<file path="src/rtl/pc_redirect_ctrl.sv">
// pc_redirect_ctrl: sequences every non-sequential PC update.
// Branch writes go straight to the PC write port in the same cycle. Exceptions are
// arbitrated, the front end is flushed for DRAIN_CYCLES, and then the vector address is loaded.
// Optional feature macro: VECTOR_HIGH_EN (adds i_vec_high to select the high vector table).
module pc_redirect_ctrl #(
   parameter int unsigned DRAIN_CYCLES = 2,
   parameter logic [31:0] VECTOR_BASE  = 32'h0000_0000
) (
   input  logic        clk,
   input  logic        rst,
   input  logic        en,
   input  logic [31:0] i_pc,
   input  logic        i_br_valid,
   input  logic [31:0] i_br_target,
   input  logic [5:0]  i_exc_req,
   input  logic        i_irq_mask,
   input  logic        i_fiq_mask,
`ifdef VECTOR_HIGH_EN
   input  logic        i_vec_high,
`endif
   output logic        o_pc_en,
   output logic [31:0] o_pc_reg,
   output logic        o_flush,
   output logic        o_busy,
   output logic        o_exc_ack,
   output logic [2:0]  o_exc_cause,
   output logic [31:0] o_ret_addr
);

   typedef enum logic [1:0] {StRun, StDrain, StRedirect} state_e;

   // Bit positions inside i_exc_req
   localparam int unsigned BitUndef = 0;
   localparam int unsigned BitSwi   = 1;
   localparam int unsigned BitPabt  = 2;
   localparam int unsigned BitDabt  = 3;
   localparam int unsigned BitIrq   = 4;
   localparam int unsigned BitFiq   = 5;

   localparam logic [1:0] CntLoad = 2'(DRAIN_CYCLES - 1);

   state_e      state_q, state_d;
   logic [1:0]  cnt_q, cnt_d;
   logic [2:0]  cause_q, cause_d;
   logic [31:0] ret_addr_q, ret_addr_d;
   logic [31:0] base;

   logic [5:0]  pend;
   logic [2:0]  win_cause;
   logic [31:0] vec_offset;

`ifdef VECTOR_HIGH_EN
   logic [31:0] base_q, base_d;
   assign base = base_q;
`else
   assign base = VECTOR_BASE;
`endif

   // Mask irq/fiq with the CPSR bits and pick the winner: dabt > fiq > irq > pabt > undef > swi
   always_comb begin
      pend = i_exc_req;
      if (i_irq_mask) pend[BitIrq] = 1'b0;
      if (i_fiq_mask) pend[BitFiq] = 1'b0;
      win_cause = 3'd0;
      if (pend[BitDabt])       win_cause = 3'd4;
      else if (pend[BitFiq])   win_cause = 3'd6;
      else if (pend[BitIrq])   win_cause = 3'd5;
      else if (pend[BitPabt])  win_cause = 3'd3;
      else if (pend[BitUndef]) win_cause = 3'd1;
      else if (pend[BitSwi])   win_cause = 3'd2;
   end

   // Vector table offset for the latched cause
   always_comb begin
      vec_offset = 32'h0;
      case (cause_q)
         3'd1:    vec_offset = 32'h04;
         3'd2:    vec_offset = 32'h08;
         3'd3:    vec_offset = 32'h0C;
         3'd4:    vec_offset = 32'h10;
         3'd5:    vec_offset = 32'h18;
         3'd6:    vec_offset = 32'h1C;
         default: vec_offset = 32'h0;
      endcase
   end

   // Next-state and output decode; en=0 holds all state and suppresses the write/ack strobes
   always_comb begin
      state_d    = state_q;
      cnt_d      = cnt_q;
      cause_d    = cause_q;
      ret_addr_d = ret_addr_q;
`ifdef VECTOR_HIGH_EN
      base_d     = base_q;
`endif
      o_pc_en    = 1'b0;
      o_pc_reg   = 32'h0;
      o_flush    = 1'b0;
      o_busy     = 1'b0;
      o_exc_ack  = 1'b0;

      unique case (state_q)
         StRun: begin
            if (en) begin
               if (|pend) begin
                  // Accept: any coincident branch is dropped
                  cause_d    = win_cause;
                  ret_addr_d = i_pc;
                  cnt_d      = CntLoad;
                  o_flush    = 1'b1;
                  state_d    = StDrain;
`ifdef VECTOR_HIGH_EN
                  base_d     = i_vec_high ? 32'hFFFF_0000 : VECTOR_BASE;
`endif
               end else if (i_br_valid) begin
                  o_pc_en  = 1'b1;
                  o_pc_reg = i_br_target;
               end
            end
         end
         StDrain: begin
            o_flush = 1'b1;
            o_busy  = 1'b1;
            if (en) begin
               if (cnt_q == 2'd0) state_d = StRedirect;
               else               cnt_d   = cnt_q - 2'd1;
            end
         end
         StRedirect: begin
            o_busy   = 1'b1;
            o_pc_reg = base + vec_offset;
            if (en) begin
               o_pc_en   = 1'b1;
               o_exc_ack = 1'b1;
               state_d   = StRun;
            end
         end
         default: state_d = StRun;
      endcase

      // Reset quiets every output in the cycle it is applied
      if (rst) begin
         o_pc_en   = 1'b0;
         o_pc_reg  = 32'h0;
         o_flush   = 1'b0;
         o_busy    = 1'b0;
         o_exc_ack = 1'b0;
      end
   end

   // State registers with synchronous reset; a reset mid-sequence aborts without an ack
   always_ff @(posedge clk) begin
      if (rst) begin
         state_q    <= StRun;
         cnt_q      <= 2'd0;
         cause_q    <= 3'd0;
         ret_addr_q <= 32'h0;
`ifdef VECTOR_HIGH_EN
         base_q     <= VECTOR_BASE;
`endif
      end else begin
         state_q    <= state_d;
         cnt_q      <= cnt_d;
         cause_q    <= cause_d;
         ret_addr_q <= ret_addr_d;
`ifdef VECTOR_HIGH_EN
         base_q     <= base_d;
`endif
      end
   end

   assign o_exc_cause = cause_q;
   assign o_ret_addr  = ret_addr_q;

endmodule

</file>
<file path="config.mk">
export PLATFORM = ihp-sg13g2
export DESIGN_NAME = pc_redirect_ctrl
export DESIGN_NICKNAME = d
export VERILOG_FILES = /design/src/rtl/pc_redirect_ctrl.sv
export SDC_FILE = /design/constraint.sdc
export NUM_CORES = 1
export LEC_CHECK = 0
export ABC_CLOCK_PERIOD_IN_PS = 1980
export BUFFER_PORTS_ARGS = -buffer_cell sg13g2_buf_2
export CAP_MARGIN = 20
export CORE_MARGIN = 20
export CORE_UTILIZATION = 43
export CTS_CLUSTER_DIAMETER = 40
export DETAILED_ROUTE_END_ITERATION = 8
export GPL_TIMING_DRIVEN = 1
export PLACE_DENSITY = 0.78
export SLEW_MARGIN = 20
export SYNTH_ARGS = -nofsm -noshare
export SYNTH_HDL_FRONTEND = slang
export SYNTH_SLANG_ARGS = --single-unit
</file>
<file path="constraint.sdc">
create_clock -name clk -period 1.98 [get_ports clk]
set_clock_uncertainty 0.2 [all_clocks]
set_input_delay 0.396 -clock clk [delete_from_list [all_inputs] [get_ports clk]]
set_output_delay 0.396 -clock clk [all_outputs]
set_load 0.02 [all_outputs]
</file>
==> results.md, run 1 <==
- Outcome: finished, final reports clean
- Crit path required time: around 1.4 ns
- H-tree lvl count: 3
- Number of max-fanout violations in the final report: 0
- Fraction of synthesized area in multiplexers: 0%
- Mean post-synth cell area: ~16 sq um
- Die area: between 15,000 and 20,000 sq um
- Setup crit start kind: input port
- Wire length of the first global-routing pass: between 15,000 and 20,000 um
- Worst Hold Endpoint: o_ret_addr[25]
- Simple-gate portion of the synthesized area: 25.0%
- Capture instance of the worst register-to-register path: o_ret_addr[23]
- CTS tree: built
- Inserted Clock Buffers: 9
- Post-route worst setup slack: a little over 0.06 ns
- Xor/xnor cell area share of the yosys netlist: less than 1%
- Main combinational cell family by area after synthesis: simple AND/OR/NAND/NOR gates
- Total via count in the routed design: 2,372
- Number of buffers inserted to repair setup after CTS: 0
- P&R area growth vs syn: 45.7%
- Slew at the pin with the worst max-slew slack: 0.190 ns
- Routed wire length: between 10,000 and 15,000 um
- Number of synthesized register bits: 39
- CTS sink cnt: 39
- Average wire per standard cell: 24.4 um
- Global router's overall resource usage: under 10%
- Max-slew violation count: 0
- Vias per inst: slightly above 5
- Global route total overflow: 0
- Number of placement rows: 24
- CP peak stage delay: ~0.21 ns
- CTS Root Cell: sg13g2_buf_4
- Critical Path Sink Type: output port
- Number of violations of the max-capacitance limit: 0
- CP Cell Sequence: buf_2, nor2_2, and4_1, and4_1, buf_2, buf_8, and2_1, buf_2
- Pin count of the biggest net entering global routing: 9
- Effective utilization at floorplan: 45.5%
- Latest clock arrival within the worst-skew pair: between 0.2 and 0.25 ns
- Data arrival time of the worst path: between 1 and 1.5 ns
- Synth Warn #: 1
- Cell types with the largest area share after synthesis: sg13g2_dfrbpq_1 49%, sg13g2_a21oi_1 9.0%, sg13g2_o21ai_1 9.0%
- Fraction of final layout cells sized beyond drive strength 1: 35.6%
- HPWL Detailed: approximately 9500 um
- Crit share post-route: a little over nine tenths
- Clock Pin Slew Worst Setup and Hold Paths: roughly 0.04 ns
- Number of hold-slack violations in the final timing report: 0
- Crit path time final: between 1.5 and 2 ns
- Worst IR Drop VDD: slightly above 3 mV
- DRT iter0 DRCs: 66
- Leakage: 213 nW
- Worst hold-check path type: reg -> reg
- Depth of the worst hold-timing path: 2
- Syn Std Cell Area: a little under 4000 sq um
- Critical Path Slowest Stage Cell: sg13g2_and4_1
- Share of Yosys cell area claimed by the top area cell type: 48.8%
- Number of different library cells in the post-synthesis netlist: 25
- Via count of the first global-routing pass: roughly 2,400
- Antenna violation net count after detailed routing: 0
- CTS Buffer Depth: 2
- Compound-Gate Fraction of Synth Area: a little under a fifth
- Most prevalent standard cell on the critical path: sg13g2_buf_2
- Residual DRC count: 0
- Achievable frequency: roughly 0.52 GHz
- Cell accounting for the most synthesized area: sg13g2_dfrbpq_1
- Hold Crit Start: o_ret_addr[25]
- Top-level port count: 147
- Reg-to-reg slack, setup: about 0.49 ns
- Start-to-end type of the worst setup path: in -> out
- Die width: between 100 and 150 um
- Sequential share of the synthesized area: around half
- Remaining max-slew budget at the tightest pin: 92.4%
- Power consumption: between 1.5 and 2 mW
- # diodes: 0
- Length in cells of the worst reg-to-reg path: 7
- RePlAce Congestion: about 0.54
- Placeable core area: 8620 sq um
- Final setup fails: 0
- Initial DRT Pass Iterations: 4
- Number of antenna violations at the first check in global routing: 0
- Well-Tap Cells: 0
- Layout net count: ~540
- Maximum fanout count along the critical path: 8
- Floorplan die height: about 140 um
- Worst r2r src: state_q[1]
- IO buf count: roughly 150
- Worst slack at placement: -0.00210 ns
- Power per cell area: about 300 nW/um^2
- Setup repair after global routing missed its margin: no
- Cells after synthesis: between 200 and 300
==> sequential cells by signal, indices dropped and copies added (netlist names) <==
| name | cells |
|---|---|
| o_exc_cause | 3 |
| o_ret_addr | 32 |
| state_q | 2 |
| cnt_q | 2 |
==> worst max-delay path by stage <==
stage | cells past startpoint | endpoint | start
5_1_grt | 8 | o_pc_reg[13] | i_exc_req[3]
6_report | 8 | o_pc_reg[17] | i_exc_req[3]
3_5_place_dp | 9 | o_ret_addr[0] | i_exc_req[3]
3_3_place_gp | 8 | o_pc_reg[19] | i_exc_req[3]
4_1_cts | 8 | o_pc_reg[12] | i_exc_req[3]
2_1_floorplan | 7 | o_pc_reg[11] | i_fiq_mask
==> area by class of cell <==
cell class / instances / area [sq um]
clock inverter: 1 / 5.44
fill: 464 / 2910
sequential: 39 / 1910
tie: 39 / 283
clock buffer: 9 / 131
inverter: 1 / 5.44
multi-input combinational: 186 / 1740
timing repair buffer: 183 / 1640
==> per-stage QoR <==
| step | hold slack (ns) | area (sq um) | instances | TNS (ns) | utilization (%) |
|---|---|---|---|---|---|
| after CTS | 0.111 | 5710 | 458 | 0 | 66.2 |
| after global placement | 0.0939 | 5570 | 448 | 0 | 64.6 |
| final | 0.111 | 5710 | 458 | 0 | 66.2 |
| after global routing | 0.129 | 5710 | 458 | 0 | 66.2 |
| after detailed placement | 0.0986 | 5570 | 448 | -0.00210 | 64.6 |
| after floorplan | 0.0848 | 4190 | 289 | 0 | - |
==> repair_timing <==
item                                   4_1_cts  5_1_grt
resized for setup                            0        1
hold buffers                                 0        0
setup endpoints to repair                    0        8
endpoints found under the hold margin        0        0
==> cells in the final DEF, fill, tap and decap left out, drive strengths merged <==
cell    netlist  layout
nor2b         4       4
nand3        34      34
o21ai        39      39
or4           1       1
xnor2         1       1
or3           3       3
a21oi        39      39
nor2          4       4
dfrbpq       39      39
and4          3       3
inv           1       2
buf          24     192
and3          1       1
and2         37      37
nand4         1       1
nand2b        7       7
nor3          1       1
or2           2       2
a21o          3       3
nand2         5       5
nor4          1       1
tiehi         1      39
==> cell families (layout without fill, tap and decap cells) <==
kind of cell	after synthesis	count (layout)
xor+xnor	1	1
simple gates	104	104
buf+inv	25	194
compound gates	81	81
flops	39	39
other cells	1	39
==> routing by layer <==
metal   track usage [%]  routed length, um  share of wire [%]  up-vias
Metal5                0                  0                  0        -
Metal4            0.312                105               0.94        0
Metal3             13.9               5500                 49       25
Metal2             19.1               5580                 50     1063
Metal1                -                  -                  -     1284
==> power breakdown <==
group,internal (mW),switching (mW)
Clock,0.168,0.171
Sequential,1.13,0.0201
Combinational,0.110,0.140
==> worst max-delay path: cells and delay by family <==
family        cells  cell delay (ns)
simple gates      4             0.54
buf+inv           4             0.39
==> Yosys cell counts (all sizes together) <==
cell / n
a21o: 3
nor2b: 4
nor3: 1
a21oi: 39
nor4: 1
and3: 1
nor2: 4
nand3: 34
dfrbpq: 39
and4: 3
nand2b: 7
buf: 24
or3: 3
nand4: 1
xnor2: 1
nand2: 5
o21ai: 39
or4: 1
and2: 37
tiehi: 1
or2: 2
inv: 1
No activity file was read; power rests on OpenSTA's default activity.
==> run 2: changes to the inputs <==
--- a/config.mk
+++ b/config.mk
@@ -9,11 +9,11 @@
 export BUFFER_PORTS_ARGS = -buffer_cell sg13g2_buf_2
 export CAP_MARGIN = 20
 export CORE_MARGIN = 20
-export CORE_UTILIZATION = 43
+export CORE_UTILIZATION = 45
 export CTS_CLUSTER_DIAMETER = 40
 export DETAILED_ROUTE_END_ITERATION = 8
 export GPL_TIMING_DRIVEN = 1
-export PLACE_DENSITY = 0.78
+export PLACE_DENSITY = 0.82
 export SLEW_MARGIN = 20
 export SYNTH_ARGS = -nofsm -noshare
 export SYNTH_HDL_FRONTEND = slang
==> run 2 against run 1 <==
  * Sequential cell count unchanged
  * Worst setup slack better by 0.015 ns
  * Critical path depth decreased by 1
  * Non-clock buffer count shrank 4
  * Global-route usage grew 0.39 points
  * Final cell count is 0.87% lower
  * First-iteration DRC count is 27% higher
==> results.md, run 2 (synthesis results as in run 1) <==
- Number of hold-slack violations in the final timing report: 0
- H-tree lvl count: 3
- Worst slack at placement: ~0.01 ns
- Global Route Metal3 Usage: between 10% and 20%
- Post-Place Cells: 444
- Sequential power share: between 60% and 70%
- Global-route Metal2 utilization: 20.7%
- Number of max-fanout violations in the final report: 0
- CTS tree: built
- Slew at the pin with the worst max-slew slack: ~0.18 ns
- Filler cells: 433
- Global route total overflow: 0
- Int Power: 1.40 mW
- # diodes: 0
- Achievable frequency: 0.525 GHz
- IO buf count: ~150
- Vias per inst: 5.20
- P_sw: 336 uW
- Pin count of the biggest net entering global routing: 9
- Commonest cells after routing, fill and taps aside: 151 x sg13g2_buf_2, 39 x sg13g2_o21ai_1, 39 x sg13g2_a21oi_1, 39 x sg13g2_dfrbpq_1, 39 x sg13g2_tiehi
- Max-slew violation count: 0
- Hold buffer count at cts: 0
- Reg-to-reg slack, setup: 0.48 ns
- CTS Root Cell: sg13g2_buf_4
- Die area: 17,800 sq um
- Global router's overall resource usage: under 10%
- Number of placement rows: 23
- Residual DRC count: 0
- Layout net count: 531
- Worst IR Drop VDD: ~3.3 mV
- Die width: approximately 130 um
- Post-layout utilization of the core: between 60% and 70%
- Worst hold-check path type: reg -> reg
- Top-level port count: ~150
- Clock Pin Slew Worst Setup and Hold Paths: about 0.04 ns
- Setup repair after global routing missed its margin: no
- Latest clock arrival within the worst-skew pair: 0.22 ns
- Largest register FFs: 32
- Number of violations of the max-capacitance limit: 0
- Crit path required time: approximately 1.4 ns
- Floorplan die height: between 100 and 150 um
- Routed wire length: about 11,000 um
- Outcome: finished, final reports clean
- Post-route worst setup slack: 0.0757 ns
- Inserted Clock Buffers: 9
- Data arrival time of the worst path: between 1 and 1.5 ns
- Crit path time final: 1.90 ns
- Average wire per standard cell: about 25 um
- Final setup fails: 0
- Hold slack final: approximately 0.11 ns
- Gate power share: ~14%
- Setup tns final: 0 ns
- DRT iter0 DRCs: 84
- Wire length of the first global-routing pass: approximately 17,000 um
- Crit share post-route: between 90% and 100%
- Start-to-end type of the worst setup path: in -> out
- RePlAce Congestion: 0.624
- Leakage: roughly 180 nW
- Remaining max-slew budget at the tightest pin: between 90% and 100%
- Metal4 GRT Util: less than 1%
- Fraction of final layout cells sized beyond drive strength 1: 36.1%
- CTS sink cnt: 39
- Via count of the first global-routing pass: roughly 2,400
- Setup crit start kind: input port
- Most common cell after layout, fill and taps aside: sg13g2_buf_2
- Share of total power in the clock network: between 10% and 20%
- Layout Cells excl Fill: roughly 450
- Effective utilization at floorplan: 48.4%
- CTS Buffer Depth: 2
- Antenna violation net count after detailed routing: 0
- P&R area growth vs syn: 44.2%
- Critical Path Sink Type: output port
- HPWL Detailed: 9610 um
- Net Sw Frac: about a fifth
- Maximum fanout count along the critical path: 8
- Well-Tap Cells: 0
- Number of antenna violations at the first check in global routing: 0
- Initial DRT Pass Iterations: 4
- Placeable core area: 8100 sq um
- Busiest layer in global routing: Metal2
- Power per cell area: ~300 nW/um^2
- Total via count in the routed design: 2,363
run 2: cell count changes in the layout (fill, tap and decap cells not counted):
cell / previous run / this run
sg13g2_and4_1: 3 / 2
sg13g2_buf_8: 2 / 0
sg13g2_and4_2: 0 / 1
sg13g2_buf_4: 10 / 9
sg13g2_buf_1: 32 / 28
sg13g2_buf_2: 148 / 151
run 2: metal layers:
layer   vias up  wire (um)  part of all wire [%]
Metal5        -          0                     0
Metal4        0        174                   1.5
Metal3       40       5280                    47
Metal2     1046       5890                    52
Metal1     1277          -                     -
run 2: critical path, stage by stage:
cell and delay [ns]:
sg13g2_buf_2 0.07, sg13g2_nor2_2 0.08, sg13g2_and4_1 0.19, sg13g2_and4_2 0.23, sg13g2_buf_2 0.13, sg13g2_and2_1 0.10
sg13g2_buf_2 0.10
run 2: final timing paths:
check | startpoint | endpoint | cells past startpoint
setup / recovery | i_exc_req[3] | o_pc_reg[1] | 7
hold / removal | o_ret_addr[17] | o_ret_addr[17] | 2
setup reg to reg | state_q[1] | o_ret_addr[20] | 7
hold reg to reg | o_ret_addr[17] | o_ret_addr[17] | 2
run 2: final cells by class:
type	instances	area (sq um)	share of cell area, %
clock buffers	9	131	2.31
clock inverters	1	5.44	0.0963
inverters	1	5.44	0.0963
multi-input cells	186	1740	30.8
flip-flops and latches	39	1910	33.8
tie cells	39	283	5.01
repair buffers	179	1570	27.8
run 2: timing repair:
item	in CTS	in global routing
setup buffers	0	0
resized for setup	0	5
endpoints found under the hold margin	0	0
setup endpoints to repair	0	29
run 2: per-stage QoR:
step	area, sq um	total power [mW]
6_report	5650	1.74
3_3_place_gp	5500	1.40
3_5_place_dp	5500	1.41
4_1_cts	5640	1.75
2_1_floorplan	4190	1.28
5_1_grt	5650	1.80
run 2: power by group through the flow:
stage                     clock network, mW  logic, mW  registers (mW)
final                                 0.343      0.250            1.15
after CTS                             0.352      0.249            1.15
after floorplan                           0      0.101            1.18
after global routing                  0.382      0.272            1.15
after detailed placement                  0      0.247            1.16
after global placement                    0      0.242            1.16
==> run 3: changes to the inputs <==
--- a/config.mk
+++ b/config.mk
@@ -5,6 +5,7 @@
 export SDC_FILE = /design/constraint.sdc
 export NUM_CORES = 1
 export LEC_CHECK = 0
+export ABC_AREA = 1
 export ABC_CLOCK_PERIOD_IN_PS = 1980
 export BUFFER_PORTS_ARGS = -buffer_cell sg13g2_buf_2
 export CAP_MARGIN = 20
@@ -13,7 +14,9 @@
 export CTS_CLUSTER_DIAMETER = 40
 export DETAILED_ROUTE_END_ITERATION = 8
 export GPL_TIMING_DRIVEN = 1
+export HOLD_SLACK_MARGIN = 0.05
 export PLACE_DENSITY = 0.82
+export SKIP_CTS_REPAIR_TIMING = 1
 export SLEW_MARGIN = 20
 export SYNTH_ARGS = -nofsm -noshare
 export SYNTH_HDL_FRONTEND = slang
==> run 3 against run 2 <==
  * Die area decreased by 1.8%
  * Clock-buffer cell count unchanged
  * Via count is 6.3% lower
  * Combinational power up 21%
  * Worst setup slack got worse by 0.0070 ns
  * Routed wire length decreased by 9.4%
  * Worst hold slack got worse by 0.021 ns
  * Final area decreased by 1.9%
  * Critical path type unchanged
  * Synthesized cell count grew 2.8%
  * Global-route usage is 0.64 points lower
  * Clock power barely moved
  * Sequential share of layout area is 0.66 points higher
==> results.md, run 3 <==
- Achievable frequency: 0.523 GHz
- # diodes: 0
- CTS sink cnt: 39
- Remaining max-slew budget at the tightest pin: between 90% and 100%
- Sequential power share: 64.8%
- Setup crit start kind: input port
- Inserted Clock Buffers: 9
- CTS Root Cell: sg13g2_buf_4
- Die area: 17,500 sq um
- Start-to-end type of the worst setup path: in -> out
- IO buf count: roughly 150
- Number of placement rows: 23
- Cells after synthesis: 258
- Leakage: 184 nW
- CP Cell Sequence: buf_2, inv_1, nand2b_1, nor2_2, nand2_2, nor2b_2, nand2_2, buf_1, nor2b_1, buf_2
- P&R area growth vs syn: 45.1%
- P_sw: between 300 and 400 uW
- Slew at the pin with the worst max-slew slack: just over 0.2 ns
- Int Power: roughly 1.5 mW
- Via count of the first global-routing pass: roughly 2,200
- Syn Std Cell Area: about 3800 sq um
- Primary flip-flop cell chosen by synthesis mapping: sg13g2_dfrbpq_1
- Crit share post-route: a little over nine tenths
- HPWL Detailed: ~8800 um
- Number of hold-slack violations in the final timing report: 0
- Residual DRC count: 0
- Commonest cells post-synth: 44 x sg13g2_inv_1, 42 x sg13g2_a21oi_1, 39 x sg13g2_dfrbpq_1
- Gate power share: 16.5%
- Number of antenna violations at the first check in global routing: 0
- Cell with the most instances after synthesis: sg13g2_inv_1
- Power per cell area: roughly 330 nW/um^2
- Number of violations of the max-capacitance limit: 0
- Synth Warn #: 1
- Wire length of the first global-routing pass: roughly 15,000 um
- Layout net count: roughly 540
- Share of Yosys cell area claimed by the top area cell type: between 50% and 60%
- Sequential share of the synthesized area: 50.0%
- Share of total power in the clock network: a little under a fifth
- RePlAce Congestion: 0.552
- Post-layout utilization of the core: 69.5%
- Maximum fanout count along the critical path: 8
- Crit path time final: between 1.5 and 2 ns
- Global route total overflow: 0
- Global router's overall resource usage: just under 8%
- Cell accounting for the most synthesized area: sg13g2_dfrbpq_1
- Number of synthesized register bits: 39
- Most common cell after layout, fill and taps aside: sg13g2_buf_2
- Fraction of final layout cells sized beyond drive strength 1: between 30% and 40%
- Worst hold-check path type: reg -> reg
- Number of max-fanout violations in the final report: 0
- Data arrival time of the worst path: around 1.3 ns
- Setup tns final: 0 ns
- Outcome: finished, final reports clean
- CP peak stage delay: 0.16 ns
- Routed wire length: ~10,000 um
- Average wire per standard cell: around 22 um
- Mean post-synth cell area: 14.8 sq um
- Well-Tap Cells: 0
- Commonest cells after routing, fill and taps aside: 147 x sg13g2_buf_2, 45 x sg13g2_inv_1, 42 x sg13g2_a21oi_1, 39 x sg13g2_dfrbpq_1, 39 x sg13g2_tiehi
- Vias per inst: just under 5
- Cell types with the largest area share after synthesis: sg13g2_dfrbpq_1 50%, sg13g2_a21oi_1 10%, sg13g2_o21ai_1 9.0%
- Max-slew violation count: 0
- Die width: between 100 and 150 um
- Antenna violation net count after detailed routing: 0
- Final setup fails: 0
- Largest register FFs: 32
- Setup repair after global routing missed its margin: no
- Total via count in the routed design: 2,214
- Filler cells: about 400
- DRT iter0 DRCs: 90
- Latest clock arrival within the worst-skew pair: 0.23 ns
- CTS Buffer Depth: 2
- Placeable core area: ~8000 sq um
- Number of different library cells in the post-synthesis netlist: 24
- Initial DRT Pass Iterations: 4
- Pin count of the biggest net entering global routing: 9
- Critical Path Sink Type: output port
- Top-level port count: 147
- Effective utilization at floorplan: ~48%
- Net Sw Frac: roughly 20%
- Critical Path Slowest Stage Cell: sg13g2_buf_1
- H-tree lvl count: 3
- Worst IR Drop VDD: around 5.6 mV
- CTS tree: built
- Clock Pin Slew Worst Setup and Hold Paths: 0.04 ns
- Crit path required time: about 1.4 ns
- Floorplan die height: 132 um
## run 3: routing by layer
layer   vias up  routed length, um  track usage, %  share of wire [%]
Metal2      977               6710            23.9                 65
Metal5        -                  0               0                  0
Metal1     1215                  -               -                  -
Metal3       22               3500            9.67                 34
Metal4        0                 63               0               0.61
## run 3: worst paths after layout
| path | cells past startpoint | from | slack, ns | endpoint |
|---|---|---|---|---|
| worst min register to register | 2 | o_ret_addr[21] | 0.09 | o_ret_addr[21] |
| worst min-delay path | 2 | o_ret_addr[21] | 0.09 | o_ret_addr[21] |
| worst max register to register | 6 | state_q[0] | 0.62 | o_ret_addr[4] |
| worst max-delay path | 10 | i_exc_req[0] | 0.07 | o_pc_reg[24] |
## run 3: cells by family after synthesis
family | Yosys count | share of synthesized area [%]
simple gates | 77 | 18.1
xor+xnor | 2 | 0.760
compound gates | 80 | 19.0
other cells | 1 | 0.190
flops | 39 | 50.0
buf+inv | 59 | 11.9
## run 3: layout make-up
cell class                 instances  area, sq um  share of cell area, %
inverter                          45          247                   4.45
tie                               39          283                   5.11
clock buffer                       9          131                   2.36
timing repair buffer             169         1520                   27.4
clock inverter                     1         5.44                 0.0982
sequential                        39         1910                   34.5
multi-input combinational        159         1450                   26.1
## run 3: worst max-delay path, delay by kind of cell
family	cells	cell delay [ns]
simple gates	6	0.54
buf+inv	4	0.39
## run 3: power by group through the flow
stage               Combinational (mW)  Clock (mW)  Sequential (mW)
CTS                              0.303       0.354             1.18
finish                           0.302       0.342             1.18
global placement                 0.296           0             1.19
detailed placement               0.302           0             1.20
global route                     0.332       0.385             1.19
floorplan                        0.144           0             1.23
## run 3: through the flow
| stage | cells | hold slack [ns] | area [sq um] | power (mW) | setup WS, ns |
|---|---|---|---|---|---|
| finish | 461 | 0.0870 | 5540 | 1.83 | 0.0687 |
| global route | 461 | 0.107 | 5540 | 1.90 | 0.00477 |
| global placement | 451 | 0.0737 | 5410 | 1.49 | 0.136 |
| CTS | 461 | 0.0901 | 5540 | 1.84 | 0.0849 |
| detailed placement | 451 | 0.0778 | 5410 | 1.50 | 0.0861 |
| floorplan | 296 | 0.125 | 4100 | 1.37 | 0.340 |
